File: config.mk
export PLATFORM = asap7
export DESIGN_NAME = jtag_tap_oversampled_flat
export DESIGN_NICKNAME = d
export VERILOG_FILES = /design/src/rtl/jtag_tap_oversampled_if.sv /design/src/rtl/jtag_tap_oversampled.sv /design/src/flat_wrapper.sv
export SDC_FILE = /design/constraint.sdc
export NUM_CORES = 1
export LEC_CHECK = 0
export BUFFER_PORTS_ARGS = -buffer_cell BUFx2_ASAP7_75t_R
export CAP_MARGIN = 20
export CORE_ASPECT_RATIO = 1.1
export CORE_MARGIN = 1
export CORE_UTILIZATION = 50
export CORNER = BC
export CTS_CLUSTER_DIAMETER = 20
export DETAILED_ROUTE_END_ITERATION = 10
export GPL_ROUTABILITY_DRIVEN = 0
export PLACE_DENSITY = 0.76
export SLEW_MARGIN = 10
export SYNTH_ARGS = -nofsm -noshare
export SYNTH_HDL_FRONTEND = slang
export SYNTH_SLANG_ARGS = --single-unit
File: constraint.sdc
# times in ps, capacitances in fF
create_clock -name clk -period 200 [get_ports clk]
set_input_delay 20 -clock clk [delete_from_list [all_inputs] [get_ports clk]]
set_output_delay 20 -clock clk [all_outputs]
set_load 3 [all_outputs]
File: src/rtl/jtag_tap_oversampled_if.sv
// JTAG pin bundle shared by the oversampled TAP and its driver.
// The master drives TCK/TMS/TDI/TRSTn; the TAP is the slave.
interface jtag_tap_oversampled_if;
   logic tck;
   logic tms;
   logic tdi;
   logic trst_n;
   logic tdo;
   logic tdo_oe;

   modport master (
      output tck, tms, tdi, trst_n,
      input  tdo, tdo_oe
   );

   modport slave (
      input  tck, tms, tdi, trst_n,
      output tdo, tdo_oe
   );
endinterface

File: src/rtl/jtag_tap_oversampled.sv
// JTAG TAP clocked from clk; pins are synchronised and edge-detected.
// Provides IR, IDCODE, BYPASS and NUM_TDR capture/update chains.
module jtag_tap_oversampled #(
   parameter int          IR_WIDTH    = 3,
   parameter int          DR_WIDTH    = 8,
   parameter int          NUM_TDR     = 4,
   parameter logic [31:0] IDCODE_VAL  = 32'h1000_0001,
   parameter int          SYNC_STAGES = 2
) (
   input  logic                        clk,
   input  logic                        rst_n,
   jtag_tap_oversampled_if.slave       jtag,
   input  logic [NUM_TDR*DR_WIDTH-1:0] tdr_in,
   output logic [NUM_TDR*DR_WIDTH-1:0] tdr_out,
   output logic [NUM_TDR-1:0]          tdr_upd,
   output logic [3:0]                  tap_state,
   output logic [IR_WIDTH-1:0]         ir_out,
   output logic                        test_logic_reset
);

   typedef enum logic [3:0] {
      TLR     = 4'd0,
      RTI     = 4'd1,
      SELDR   = 4'd2,
      CAPDR   = 4'd3,
      SHDR    = 4'd4,
      EX1DR   = 4'd5,
      PAUSEDR = 4'd6,
      EX2DR   = 4'd7,
      UPDDR   = 4'd8,
      SELIR   = 4'd9,
      CAPIR   = 4'd10,
      SHIR    = 4'd11,
      EX1IR   = 4'd12,
      PAUSEIR = 4'd13,
      EX2IR   = 4'd14,
      UPDIR   = 4'd15
   } state_t;

   localparam logic [IR_WIDTH-1:0] IR_IDCODE = IR_WIDTH'(1);

   logic [SYNC_STAGES-1:0] tck_s;
   logic [SYNC_STAGES-1:0] tms_s;
   logic [SYNC_STAGES-1:0] tdi_s;
   logic [SYNC_STAGES-1:0] trst_s;
   logic                   tck_d;

   always_ff @(posedge clk or negedge rst_n) begin
      if (!rst_n) begin
         tck_s  <= '0;
         tms_s  <= '0;
         tdi_s  <= '0;
         trst_s <= '1;
         tck_d  <= 1'b0;
      end else begin
         tck_s  <= {tck_s[SYNC_STAGES-2:0], jtag.tck};
         tms_s  <= {tms_s[SYNC_STAGES-2:0], jtag.tms};
         tdi_s  <= {tdi_s[SYNC_STAGES-2:0], jtag.tdi};
         trst_s <= {trst_s[SYNC_STAGES-2:0], jtag.trst_n};
         tck_d  <= tck_s[SYNC_STAGES-1];
      end
   end

   logic tck_rise;
   logic tck_fall;
   logic tms_q;
   logic tdi_q;
   logic trst_q;

   assign tck_rise = tck_s[SYNC_STAGES-1] & ~tck_d;
   assign tck_fall = ~tck_s[SYNC_STAGES-1] & tck_d;
   assign tms_q    = tms_s[SYNC_STAGES-1];
   assign tdi_q    = tdi_s[SYNC_STAGES-1];
   assign trst_q   = trst_s[SYNC_STAGES-1];

   function automatic state_t next_state(state_t s, logic m);
      unique case (s)
         TLR:     next_state = m ? TLR     : RTI;
         RTI:     next_state = m ? SELDR   : RTI;
         SELDR:   next_state = m ? SELIR   : CAPDR;
         CAPDR:   next_state = m ? EX1DR   : SHDR;
         SHDR:    next_state = m ? EX1DR   : SHDR;
         EX1DR:   next_state = m ? UPDDR   : PAUSEDR;
         PAUSEDR: next_state = m ? EX2DR   : PAUSEDR;
         EX2DR:   next_state = m ? UPDDR   : SHDR;
         UPDDR:   next_state = m ? SELDR   : RTI;
         SELIR:   next_state = m ? TLR     : CAPIR;
         CAPIR:   next_state = m ? EX1IR   : SHIR;
         SHIR:    next_state = m ? EX1IR   : SHIR;
         EX1IR:   next_state = m ? UPDIR   : PAUSEIR;
         PAUSEIR: next_state = m ? EX2IR   : PAUSEIR;
         EX2IR:   next_state = m ? UPDIR   : SHIR;
         UPDIR:   next_state = m ? SELDR   : RTI;
         default: next_state = TLR;
      endcase
   endfunction

   state_t                state;
   state_t                state_nx;
   logic [IR_WIDTH-1:0]   ir_sr;
   logic [31:0]           id_sr;
   logic                  byp_sr;
   logic [DR_WIDTH-1:0]   tdr_sr [NUM_TDR];
   logic [NUM_TDR-1:0]    sel_tdr;
   logic                  sel_id;
   logic                  dr_bit0;

   assign state_nx = next_state(state, tms_q);
   assign sel_id   = (ir_out == IR_IDCODE);

   always_comb begin
      sel_tdr = '0;
      for (int k = 0; k < NUM_TDR; k++)
         sel_tdr[k] = (ir_out == IR_WIDTH'(k + 2));
   end

   // Codes matching neither IDCODE nor a TDR fall through to BYPASS
   always_comb begin
      dr_bit0 = byp_sr;
      if (sel_id)
         dr_bit0 = id_sr[0];
      for (int k = 0; k < NUM_TDR; k++)
         if (sel_tdr[k])
            dr_bit0 = tdr_sr[k][0];
   end

   always_ff @(posedge clk or negedge rst_n) begin
      if (!rst_n) begin
         state       <= TLR;
         ir_out      <= IR_IDCODE;
         ir_sr       <= '0;
         id_sr       <= '0;
         byp_sr      <= 1'b0;
         tdr_out     <= '0;
         tdr_upd     <= '0;
         jtag.tdo    <= 1'b0;
         jtag.tdo_oe <= 1'b0;
         for (int k = 0; k < NUM_TDR; k++)
            tdr_sr[k] <= '0;
      end else begin
         tdr_upd <= '0;
         if (!trst_q) begin
            state  <= TLR;
            ir_out <= IR_IDCODE;
         end else if (tck_rise) begin
            state <= state_nx;
            unique case (state)
               CAPIR: ir_sr <= IR_WIDTH'(1);
               SHIR:  ir_sr <= {tdi_q, ir_sr[IR_WIDTH-1:1]};
               UPDIR: ir_out <= ir_sr;
               CAPDR: begin
                  if (sel_id)
                     id_sr <= IDCODE_VAL;
                  else if (sel_tdr == '0)
                     byp_sr <= 1'b0;
                  for (int k = 0; k < NUM_TDR; k++)
                     if (sel_tdr[k])
                        tdr_sr[k] <= tdr_in[k*DR_WIDTH +: DR_WIDTH];
               end
               SHDR: begin
                  if (sel_id)
                     id_sr <= {tdi_q, id_sr[31:1]};
                  else if (sel_tdr == '0)
                     byp_sr <= tdi_q;
                  for (int k = 0; k < NUM_TDR; k++)
                     if (sel_tdr[k])
                        tdr_sr[k] <= {tdi_q, tdr_sr[k][DR_WIDTH-1:1]};
               end
               UPDDR: begin
                  for (int k = 0; k < NUM_TDR; k++)
                     if (sel_tdr[k]) begin
                        tdr_out[k*DR_WIDTH +: DR_WIDTH] <= tdr_sr[k];
                        tdr_upd[k] <= 1'b1;
                     end
               end
               default: ;
            endcase
            if (state_nx == TLR)
               ir_out <= IR_IDCODE;
         end else if (tck_fall) begin
            jtag.tdo_oe <= (state == SHIR) || (state == SHDR);
            if (state == SHIR)
               jtag.tdo <= ir_sr[0];
            else if (state == SHDR)
               jtag.tdo <= dr_bit0;
         end
      end
   end

   assign tap_state        = state;
   assign test_logic_reset = (state == TLR);

endmodule

File: src/flat_wrapper.sv
// flat-port wrapper written by rule: the top's interface ports become plain ports
module jtag_tap_oversampled_flat 
#(
   parameter int          IR_WIDTH    = 3,
   parameter int          DR_WIDTH    = 8,
   parameter int          NUM_TDR     = 4,
   parameter logic [31:0] IDCODE_VAL  = 32'h1000_0001,
   parameter int          SYNC_STAGES = 2
)
  (clk, rst_n, tdr_in, tdr_out, tdr_upd, tap_state, ir_out, test_logic_reset, jtag_tck, jtag_tms, jtag_tdi, jtag_trst_n, jtag_tdo, jtag_tdo_oe);
  jtag_tap_oversampled_if jtag_i ();
  input  logic clk;
  input  logic rst_n;
  input  logic [NUM_TDR*DR_WIDTH-1:0] tdr_in;
  output logic [NUM_TDR*DR_WIDTH-1:0] tdr_out;
  output logic [NUM_TDR-1:0] tdr_upd;
  output logic [3:0] tap_state;
  output logic [IR_WIDTH-1:0] ir_out;
  output logic test_logic_reset;
  input wire logic [$bits(jtag_i.tck)-1:0] jtag_tck;
  input wire logic [$bits(jtag_i.tms)-1:0] jtag_tms;
  input wire logic [$bits(jtag_i.tdi)-1:0] jtag_tdi;
  input wire logic [$bits(jtag_i.trst_n)-1:0] jtag_trst_n;
  output wire logic [$bits(jtag_i.tdo)-1:0] jtag_tdo;
  output wire logic [$bits(jtag_i.tdo_oe)-1:0] jtag_tdo_oe;
  assign jtag_i.tck = jtag_tck;
  assign jtag_i.tms = jtag_tms;
  assign jtag_i.tdi = jtag_tdi;
  assign jtag_i.trst_n = jtag_trst_n;
  assign jtag_tdo = jtag_i.tdo;
  assign jtag_tdo_oe = jtag_i.tdo_oe;
  jtag_tap_oversampled #(.IR_WIDTH(IR_WIDTH), .DR_WIDTH(DR_WIDTH), .NUM_TDR(NUM_TDR), .IDCODE_VAL(IDCODE_VAL), .SYNC_STAGES(SYNC_STAGES)) u_core (.clk(clk), .rst_n(rst_n), .jtag(jtag_i), .tdr_in(tdr_in), .tdr_out(tdr_out), .tdr_upd(tdr_upd), .tap_state(tap_state), .ir_out(ir_out), .test_logic_reset(test_logic_reset));
endmodule
==> results of run 1 <==
[cell usage in the layout (no fill, tap or decap), types with 2 or more instances in the layout]
cell         Yosys  layout
NOR3x1           2       2
AND4x1           7       5
AND3x1           9       9
OA211x2         22      22
AO32x1           3       3
BUFx8            0       3
AO22x1           2       2
BUFx10           0      16
NAND2x1         74      71
BUFx3           10      37
INVx3            1       3
AND3x4           2       2
NOR2x1          21      21
OA21x2          85      85
AO21x1          35      35
INVx2            3       5
INVx1           49      47
BUFx2           19     166
AND4x2           1       3
OR4x1            6       5
OR3x1            8       7
DFFASRHQNx1    122     122
TIEHIx1          1     122
AND2x4           2       2
NAND2x2          0       3
AND2x2           8       8
OR2x2            2       2
AOI21x1         49      49
OAI21x1          6       6
BUFx4f           3       3
BUFx6f           7      26
[worst paths after layout]
check,startpoint,to,slack (ps),cells after the start
setup / recovery,u_core.tap_state[0]$_DFFE_PN0P_,u_core.tdr_sr[3]$_DFFE_PN0P_,-12,8
max in group asynchronous,rst_n,u_core.trst_s[0]$_DFF_PN1_,116,5
hold reg to reg,u_core.trst_s[0]$_DFF_PN1_,u_core.trst_s[1]$_DFF_PN1_,32,1
setup reg to reg,u_core.tap_state[0]$_DFFE_PN0P_,u_core.tdr_sr[3]$_DFFE_PN0P_,-12,8
hold / removal,tdr_in[0],u_core.tdr_sr[24]$_DFFE_PN0P_,4,5
min in group asynchronous,rst_n,u_core.tdr_sr[7]$_DFFE_PN0P_,9,5
[sequential cells by signal, indices dropped and copies added, names as in the netlist]
register,flops
u_core.id_sr,32
u_core.tdr_out,32
u_core.tdr_sr,32
u_core.tap_state,4
u_core.tdr_upd,4
u_core.ir_out,3
u_core.ir_sr,3
u_core.tck_s,2
u_core.tdi_s,2
u_core.tms_s,2
u_core.trst_s,2
u_core.byp_sr,1
u_core.jtag.tdo,1
u_core.jtag.tdo_oe,1
u_core.tck_d,1
[area by class of cell]
type / instances / area [sq um] / share of cell area, %
multi-input combinational: 352 / 35.91 / 30.76
tap: 102 / 2.974 / 2.548
timing repair buffer: 227 / 19.11 / 16.37
clock inverter: 2 / 0.1458 / 0.1249
inverter: 54 / 2.522 / 2.161
tie: 122 / 5.336 / 4.571
sequential: 122 / 46.25 / 39.62
clock buffer: 26 / 4.491 / 3.847
[critical path: cells and delay by family, from the launching register on]
family          cells  cell delay [ps]
flops               1               45
buf+inv             2               40
compound gates      2               31
simple gates        4               76
[layer usage]
metal	GRT usage, %	routed length, um	up-vias
M6	0	0	0
M4	2.619	166	71
M2	19.85	598	3587
M1	-	-	2446
M3	19.21	925	418
M5	3.134	64	0
M7	0	0	-
[power breakdown]
group / switching (mW) / internal, mW / total (mW)
clock network: 0.347 / 0.608 / 0.955
logic: 0.174 / 0.170 / 0.344
registers: 0.0761 / 0.771 / 0.847
total: 0.597 / 1.55 / 2.15
[kinds of logic after synthesis]
logic type / Yosys count / synth area share [%]
compound gates: 205 / 24.70
simple gates: 146 / 15.50
xor+xnor: 1 / 0.1815
flops: 122 / 52.34
buf+inv: 94 / 7.228
other cells: 1 / 0.04950
[what timing repair did]
item	CTS	global route
pin swaps	3	5
cloned	0	7
hold buffers	75	6
setup endpoints to repair	13	89
gates resized for setup	2	32
hold endpoints to repair	66	6
setup buffers	6	14
==> flow_summary.toml, run 1 <==
[critical_path]
path_cells = "BUFx3 > OR2x6 > NOR2x2 > OAI21x1 > OR5x1 > BUFx6f > NAND2x1 > OA21x2"
start_kind = "register"
cp_data_arrival_time_ps = 257
cp-end-kind = "register"
cp_max_fo = 7
cp.required_ps = 245
critical_path_class = "reg2reg"
max_stage_delay_ps = 45
critPathSlowestCell = "DFFASRHQNx1"

[floorplanning]
fp.dieW_um = 14.67
die-area_sq_um = 233.9
rows = 51
start_util_pct = 50.78
core_sq_um = 174.0
pin_count = 84
die_y_um = 15.94

[global_route]
grt.overflow.total = 0
globalRouteTotalUtil_pct = 9.162
grt_max_degree = 36
grt_pass1_vias = 5974
grt_pass1_wl_um = 2755

[drt]
wl_um = 1755
first_iter_violations = 211
num_vias = 6522
dr.pass1.iters = 4
viasPerCell = 6.477
routedWlPerCell_um = 1.743
drc_errors = 0
postRouteAntennaNets = 0

[placement]
hpwl_um = 1183
io_buffers = 83
placed_area_sq_um = 102.9
dp.cells = 871
dp_slack_ps = -3.381

[run_status]
status = "complete, but fails checks"
violations = "negative setup slack"

[clocking]
cts_num_sinks = 122
clock_latency_ps = 61
cts_tree = "built"
clk_pin_slew_ps = 10
cts_inserted_buffers = 17
clockRootBuffer = "BUFx4"
clockBufferDepth = 2
htree_levels = 4

[layout]
final_cell_area_sq_um = 116.7
drive_above_1_share_pct = 43.65
stdcell_count = 1007
nNetsFinal = 934
areaGrowthSynthToFinish_pct = 32.13
antenna_cells = 0
fin_util_pct = 67.09
fill_cells = 846

[power]
powerDensity_nw_per_um2 = 18390
ir_worst_vdd_mv = 5.190
total_power_mw = 2.147
p_leak_nw = 65.44

[sta]
hold_ws_ps = 4.302
final-hold-violation-count = 0
worst_pin_slew_ps = 107.0
setup_viol = 58
fin_ws_ps = -12.13
fmax_mhz = 4714
slew_viol_final = 0
finalSetupTns_ps = -437.5
fin_crit_ps = 212.1
relSlewSlack_pct = 66.56
rsz0062_at_grt = "yes"
skew_ps = 3.704
min_period_over_period_pct = 106.1

[synthesis]
synth_top_area_share_pct = 52.34
synth_seq_cells = 122
synth_async_sr_flop_share_pct = 100.0
synth_cell_types = 38
yosysSeqAreaShare_pct = 52.34
ys_top_cells_by_area = "DFFASRHQNx1 (52%), OA21x2 (9.8%), NAND2x1 (7.3%)"
netlist_instances = 569
synth.most_common_cell = "DFFASRHQNx1"
synthTopCellsByCount = "DFFASRHQNx1 (122), OA21x2 (85), NAND2x1 (74)"
avgSynthCellArea_sq_um = 0.1553
yosys.area.top_type = "DFFASRHQNx1"
netlist_area_sq_um = 88.36
ys_warn_count = 1
synthFlopType = "DFFASRHQNx1"

[worst_hold_path]
min_path_type = "in2reg"

[flow_run]
cap_violations = 0
No activity file was read; power rests on OpenSTA's default activity.
==> run 2, diff against run 1 <==
--- a/config.mk
+++ b/config.mk
@@ -15,6 +15,7 @@
 export DETAILED_ROUTE_END_ITERATION = 10
 export GPL_ROUTABILITY_DRIVEN = 0
 export PLACE_DENSITY = 0.76
+export RECOVER_POWER = 25
 export SLEW_MARGIN = 10
 export SYNTH_ARGS = -nofsm -noshare
 export SYNTH_HDL_FRONTEND = slang
==> run 2 against run 1 <==
The flow still finishes with violations (negative setup slack). Critical path type unchanged. Worst hold slack barely moved. First-iteration DRC count stayed put. Sequential power is essentially flat. Cell area fell by 0.10%. Setup slack about the same. Critical endpoint unchanged. Total power about the same. Combinational power is essentially flat. Die area unchanged.
==> flow_summary.toml, run 2 (same netlist as run 1, synthesis figures left out) <==
[global_route]
grt_pass1_wl_um = 2755
globalRouteTotalUtil_pct = 9.162
grt.overflow.total = 0
grt_pass1_vias = 5974
grt_max_degree = 36

[floorplanning]
rows = 51
die-area_sq_um = 233.9
die_y_um = 15.94
start_util_pct = 50.78
fp.dieW_um = 14.67
core_sq_um = 174.0
pin_count = 84

[worst_hold_path]
min_path_type = "in2reg"
hold_depth = 5
hold_path.startpoint = "tdr_in[0]"
min_to = "u_core.tdr_sr[24]$_DFFE_PN0P_"

[layout]
nNetsFinal = 934
final_cell_mix = "BUFx2 (170), DFFASRHQNx1 (122), TIEHIx1 (122), OA21x2 (85), NAND2x1 (71)"
top_regs = "u_core.id_sr (32), u_core.tdr_out (32), u_core.tdr_sr (32)"
final_cell_area_sq_um = 116.6
areaGrowthSynthToFinish_pct = 32.00
antenna_cells = 0
drive_above_1_share_pct = 43.65
layout_commonest_cell = "BUFx2"

[sta]
slew_viol_final = 0
hold_ws_ps = 4.298
fmax_mhz = 4714
relSlewSlack_pct = 65.68
fin_crit_ps = 212.1
skew_ps = 3.703
min_period_over_period_pct = 106.1
fin_ws_ps = -12.13
setup_viol = 58
finalSetupTns_ps = -437.1
rsz0062_at_grt = "yes"
worst_pin_slew_ps = 109.8
final-hold-violation-count = 0

[critical_path]
reg2reg_slack_ps = -12
cp-end-kind = "register"
critical_path_class = "reg2reg"
path_cells = "BUFx3 > OR2x6 > NOR2x2 > OAI21x1 > OR5x1 > BUFx6f > NAND2x1 > OA21x2"
start_kind = "register"
critPathSlowestCell = "DFFASRHQNx1"
reg2regPathDepth = 8
startpoint = "u_core.tap_state[0]$_DFFE_PN0P_"
cp.required_ps = 245
cp_max_fo = 7
cpLargestDelayFamily = "simple AND/OR/NAND/NOR gates"
max_stage_delay_ps = 45
r2r-start = "u_core.tap_state[0]$_DFFE_PN0P_"
r2r-end = "u_core.tdr_sr[3]$_DFFE_PN0P_"
worst-path-buf-inv = 2
cp_data_arrival_time_ps = 257

[clocking]
htree_levels = 4
clockRootBuffer = "BUFx4"
cts_inserted_buffers = 17
clockBufferDepth = 2
clock_latency_ps = 61
cts_num_sinks = 122
clk_pin_slew_ps = 10
cts_tree = "built"

[placement]
hpwl_um = 1183
placed_area_sq_um = 102.9
io_buffers = 83

[flow_run]
cap_violations = 0

[drt]
drc_errors = 0
num_vias = 6518
first_iter_violations = 211
dr.pass1.iters = 4
routedWlPerCell_um = 1.743
postRouteAntennaNets = 0
wl_um = 1755
viasPerCell = 6.473

[run_status]
status = "complete, but fails checks"
violations = "negative setup slack"

[power]
powerDensity_nw_per_um2 = 18400
p_leak_nw = 65.28
ir_worst_vdd_mv = 5.190
[run 2: cell types whose count changed in the layout (fill, tap and decap cells not counted)]
cell,delta
BUFx6f,-1
BUFx3,-3
BUFx2,+4
[run 2: what timing repair did]
action	4_1_cts	5_1_grt
resized for setup	2	32
cloned	0	7
endpoints found under the setup margin	13	89
setup buffers	6	14
endpoints found under the hold margin	66	6
hold buffers	75	6
pin swaps	3	5
[run 2: worst max path at each step]
stage                                    to  slack, ps  cells past startpoint
6_report       u_core.tdr_sr[3]$_DFFE_PN0P_        -12                      8
5_1_grt        u_core.tdr_sr[6]$_DFFE_PN0P_        -12                      8
4_1_cts        u_core.tdr_sr[4]$_DFFE_PN0P_         -5                      8
3_5_place_dp   u_core.ir_out[1]$_DFFE_PN0P_         -3                      7
3_3_place_gp   u_core.ir_out[1]$_DFFE_PN0P_       -0.2                      7
2_1_floorplan  u_core.id_sr[22]$_DFFE_PN0P_         -2                      7
[run 2: per-layer routing]
| metal | vias up | GRT usage, % | part of all wire [%] | wire length, um |
|---|---|---|---|---|
| M4 | 71 | 2.619 | 9.5 | 167 |
| M7 | - | 0 | 0 | 0 |
| M3 | 418 | 19.21 | 53 | 926 |
| M5 | 0 | 3.134 | 3.6 | 64 |
| M6 | 0 | 0 | 0 | 0 |
| M1 | 2446 | - | - | - |
| M2 | 3583 | 19.85 | 34 | 597 |
[run 2: layout make-up]
| cell class | instances | area, sq um |
|---|---|---|
| multi-input cells | 352 | 35.91 |
| repair buffers | 227 | 19.00 |
| clock buffers | 26 | 4.491 |
| fillers | 850 | 57.37 |
| well taps | 102 | 2.974 |
| flip-flops and latches | 122 | 46.25 |
| tie cells | 122 | 5.336 |
| inverters | 54 | 2.522 |
| clock inverters | 2 | 0.1458 |
[run 2: through the flow]
stage	setup WS, ps	utilization, %	total power [mW]	instances
4_1_cts	-5.282	65.36	2.134	980
3_5_place_dp	-3.381	59.13	1.146	871
5_1_grt	-12.39	67.03	2.206	1007
3_3_place_gp	-0.2045	59.13	1.140	871
6_report	-12.13	67.03	2.146	1007
2_1_floorplan	-1.904	-	1.069	690
[run 2: worst min-delay path: stages]
cell	delay (ps)
BUFx2	11
BUFx2	13
NAND2x1	8
OA211x2	18
AOI21x1	6
[run 2: power breakdown]
group	leakage, nW	switching [mW]	internal (mW)
combinational	47.9	0.174	0.169
clock	4.21	0.347	0.608
sequential	13.2	0.0761	0.771
==> run 3, diff against run 2 <==
--- a/config.mk
+++ b/config.mk
@@ -5,6 +5,7 @@
 export SDC_FILE = /design/constraint.sdc
 export NUM_CORES = 1
 export LEC_CHECK = 0
+export ABC_AREA = 1
 export BUFFER_PORTS_ARGS = -buffer_cell BUFx2_ASAP7_75t_R
 export CAP_MARGIN = 20
 export CORE_ASPECT_RATIO = 1.1
@@ -14,9 +15,10 @@
 export CTS_CLUSTER_DIAMETER = 20
 export DETAILED_ROUTE_END_ITERATION = 10
 export GPL_ROUTABILITY_DRIVEN = 0
-export PLACE_DENSITY = 0.76
+export PLACE_DENSITY = 0.75
 export RECOVER_POWER = 25
 export SLEW_MARGIN = 10
 export SYNTH_ARGS = -nofsm -noshare
 export SYNTH_HDL_FRONTEND = slang
 export SYNTH_SLANG_ARGS = --single-unit
+export TNS_END_PERCENT = 20
==> run 3 against run 2 <==
Sequential power down 30%. Largest cell class unchanged. Sequential cell count did not move. Critical path depth is 4 higher. The flow still finishes with violations (negative setup slack). Combinational power shrank 45%. Clock-buffer cell count shrank 2. Via count increased by 5.6%. Register-to-register slack lost 10 ps. Clock skew increased by 0.71 ps. Global-route usage up 0.31 points. Routed wire length grew 5.0%. Final cell count grew 13%. Critical path type unchanged.
==> flow_summary.toml, run 3 <==
[run_status]
status = "complete, but fails checks"
violations = "negative setup slack"

[clocking]
cts_inserted_buffers = 17
clk_pin_slew_ps = 11
cts_tree = "built"
htree_levels = 4
clockBufferDepth = 2
clock_latency_ps = 62
clockRootBuffer = "BUFx4"
cts_num_sinks = 122

[placement]
io_buffers = 83
placed_area_sq_um = 113.1
dp_slack_ps = -20.24
hpwl_um = 1303
dp.cells = 1007

[sta]
min_period_over_period_pct = 111.1
fmax_mhz = 4499
final-hold-violation-count = 0
slew_viol_final = 0
worst_pin_slew_ps = 104.6
rsz0062_at_grt = "yes"
fin_ws_ps = -22.27
relSlewSlack_pct = 67.31
fin_crit_ps = 222.3
setup_viol = 94
finalSetupTns_ps = -1152
skew_ps = 4.409

[synthesis]
synthFlopType = "DFFASRHQNx1"
synth_top_area_share_pct = 48.91
synth_seq_cells = 122
yosysSeqAreaShare_pct = 48.91
synth.most_common_cell = "DFFASRHQNx1"
synth_cell_types = 34
synth-compound-area-share_pct = 19.61
synth_async_sr_flop_share_pct = 100.0
netlist_instances = 659
ys_top_cells_by_area = "DFFASRHQNx1 (49%), AO21x1 (10%), NOR2x1 (7.0%)"
synth-xor-area-share_pct = 0
netlist_area_sq_um = 94.57
synthTopCellsByCount = "DFFASRHQNx1 (122), AO21x1 (111), INVx1 (102)"
synthAdderAreaFrac_pct = 0
avgSynthCellArea_sq_um = 0.1435
synthSimpleGateAreaFrac_pct = 21.82
synth_comb_area_leader = "simple AND/OR/NAND/NOR gates"
ys_warn_count = 1
yosys.area.top_type = "DFFASRHQNx1"

[floorplanning]
die-area_sq_um = 248.2
pin_count = 84
core_sq_um = 187.0
start_util_pct = 50.57
fp.dieW_um = 15.11
rows = 53
die_y_um = 16.42

[power]
clockPowerShare_pct = 58.1
ir_worst_vdd_mv = 6.829
p_leak_nw = 73.18
p_int_mw = 1.359
total_power_mw = 1.867
power.net_switching_uw = 508.5
powerDensity_nw_per_um2 = 14740
switching_share_pct = 27.24
comb_power_share_pct = 10.1
seqPwrFrac_pct = 31.9

[worst_hold_path]
min_path_type = "in2reg"
hold_path.startpoint = "jtag_tms"
min_to = "u_core.tms_s[0]$_DFF_PN0_"
hold_depth = 5

[flow_run]
cap_violations = 0

[drt]
first_iter_violations = 77
routedWlPerCell_um = 1.623
dr.pass1.iters = 3
wl_um = 1842
drc_errors = 0
postRouteAntennaNets = 0
num_vias = 6881
viasPerCell = 6.063

[critical_path]
reg2regPathDepth = 12
start_kind = "register"
cp-end-kind = "register"
cp.required_ps = 246
critical_path_class = "reg2reg"
r2r-start = "u_core.tap_state[0]$_DFFE_PN0P_"
cp_data_arrival_time_ps = 268
cp_max_fo = 7
reg2reg_slack_ps = -22
r2r-end = "u_core.ir_out[1]$_DFFE_PN0P_"

[global_route]
use_m2_pct = 20.71
grt_pass1_vias = 6563
grt_util_m3_pct = 20.10
grt.overflow.total = 0
use_m4_pct = 2.906
globalRouteTotalUtil_pct = 9.468
grt_pass1_wl_um = 3040
grt_max_degree = 31
gr-max-usage-layer = "M2"

[layout]
top_regs = "u_core.id_sr (32), u_core.tdr_out (32), u_core.tdr_sr (32)"
layout_commonest_cell = "BUFx2"
antenna_cells = 0
final_cell_mix = "BUFx2 (173), DFFASRHQNx1 (122), TIEHIx1 (122), AO21x1 (111), INVx1 (101)"
stdcell_count = 1135
nNetsFinal = 1055
areaGrowthSynthToFinish_pct = 33.97
drive_above_1_share_pct = 33.53
final_cell_area_sq_um = 126.7
[run 3: cell types whose count changed after synthesis, sizes merged, moves of 10 or more]
cell / change
AO21: +79
OA21: -76
INV: +64
NOR2: +63
AND3: +41
AOI21: -39
NAND2: -23
OA211: -22
OAI21: +17
AOI211: +15
BUF: -10
[run 3: what timing repair did]
action / 4_1_cts / 5_1_grt
setup endpoints to repair: 104 / 104
setup buffers: 5 / 5
endpoints found under the hold margin: 67 / 1
hold buffers: 84 / 1
pin swaps: 13 / 17
cloned: 1 / 1
gates resized for setup: 15 / 16
[run 3: worst max-delay path: stages, from the launching register on]
cell         delay (ps)
DFFASRHQNx1          48
BUFx6f               22
NOR2x2               12
NAND2x2              11
NOR2x1               10
NOR2x1               10
NAND2x1              12
NOR2x1               12
NAND2x1              10
OAI21x1              13
OAI21x1              19
NAND2x1              13
NAND2x2              10
[run 3: cell type report]
class / instances / area [sq um]
sequential: 122 / 46.25
inverter: 118 / 5.774
clock buffer: 24 / 4.782
tap: 106 / 3.091
fill: 965 / 60.32
tie: 122 / 5.336
multi-input combinational: 388 / 39.53
clock inverter: 7 / 0.6124
timing repair buffer: 248 / 21.32
[run 3: worst max path at each step]
| stage | startpoint | endpoint | slack, ps | cells past startpoint |
|---|---|---|---|---|
| after floorplan | u_core.tap_state[3]$_DFFE_PN0P_ | u_core.ir_out[1]$_DFFE_PN0P_ | -16 | 12 |
| after global placement | u_core.tap_state[3]$_DFFE_PN0P_ | u_core.ir_out[2]$_DFFE_PN0P_ | -17 | 14 |
| after detailed placement | u_core.tap_state[3]$_DFFE_PN0P_ | u_core.ir_out[1]$_DFFE_PN0P_ | -20 | 14 |
| after CTS | u_core.tap_state[3]$_DFFE_PN0P_ | u_core.ir_out[1]$_DFFE_PN0P_ | -20 | 14 |
| after global routing | u_core.tap_state[0]$_DFFE_PN0P_ | u_core.ir_out[0]$_DFFE_PN1P_ | -30 | 12 |
| final | u_core.tap_state[0]$_DFFE_PN0P_ | u_core.ir_out[1]$_DFFE_PN0P_ | -22 | 12 |
[run 3: through the flow]
stage,util (%),hold slack [ps]
detailed placement,60.46,21.21
CTS,67.19,0.4124
global route,67.75,1.793
floorplan,-,-5.792
finish,67.75,4.489
global placement,60.46,21.06
[run 3: metal layers]
| layer | routed length [um] | vias up |
|---|---|---|
| M4 | 155 | 63 |
| M2 | 664 | 3787 |
| M5 | 54 | 0 |
| M1 | - | 2700 |
| M7 | 0 | - |
| M6 | 0 | 0 |
| M3 | 967 | 331 |
[run 3: power groups by stage]
stage                     sequential (mW)  combinational (mW)  clock [mW]
final                               0.595               0.188        1.08
after global routing                0.595               0.198        1.12
after CTS                           0.595               0.186        1.09
after detailed placement            0.608               0.146           0
after global placement              0.607               0.146           0
after floorplan                     0.607              0.0892           0
[run 3: cell families (layout without fill, tap and decap cells)]
| logic type | Yosys count | count (layout) |
|---|---|---|
| simple gates | 209 | 209 |
| other cells | 1 | 122 |
| flops | 122 | 122 |
| buf+inv | 148 | 397 |
| compound gates | 179 | 179 |
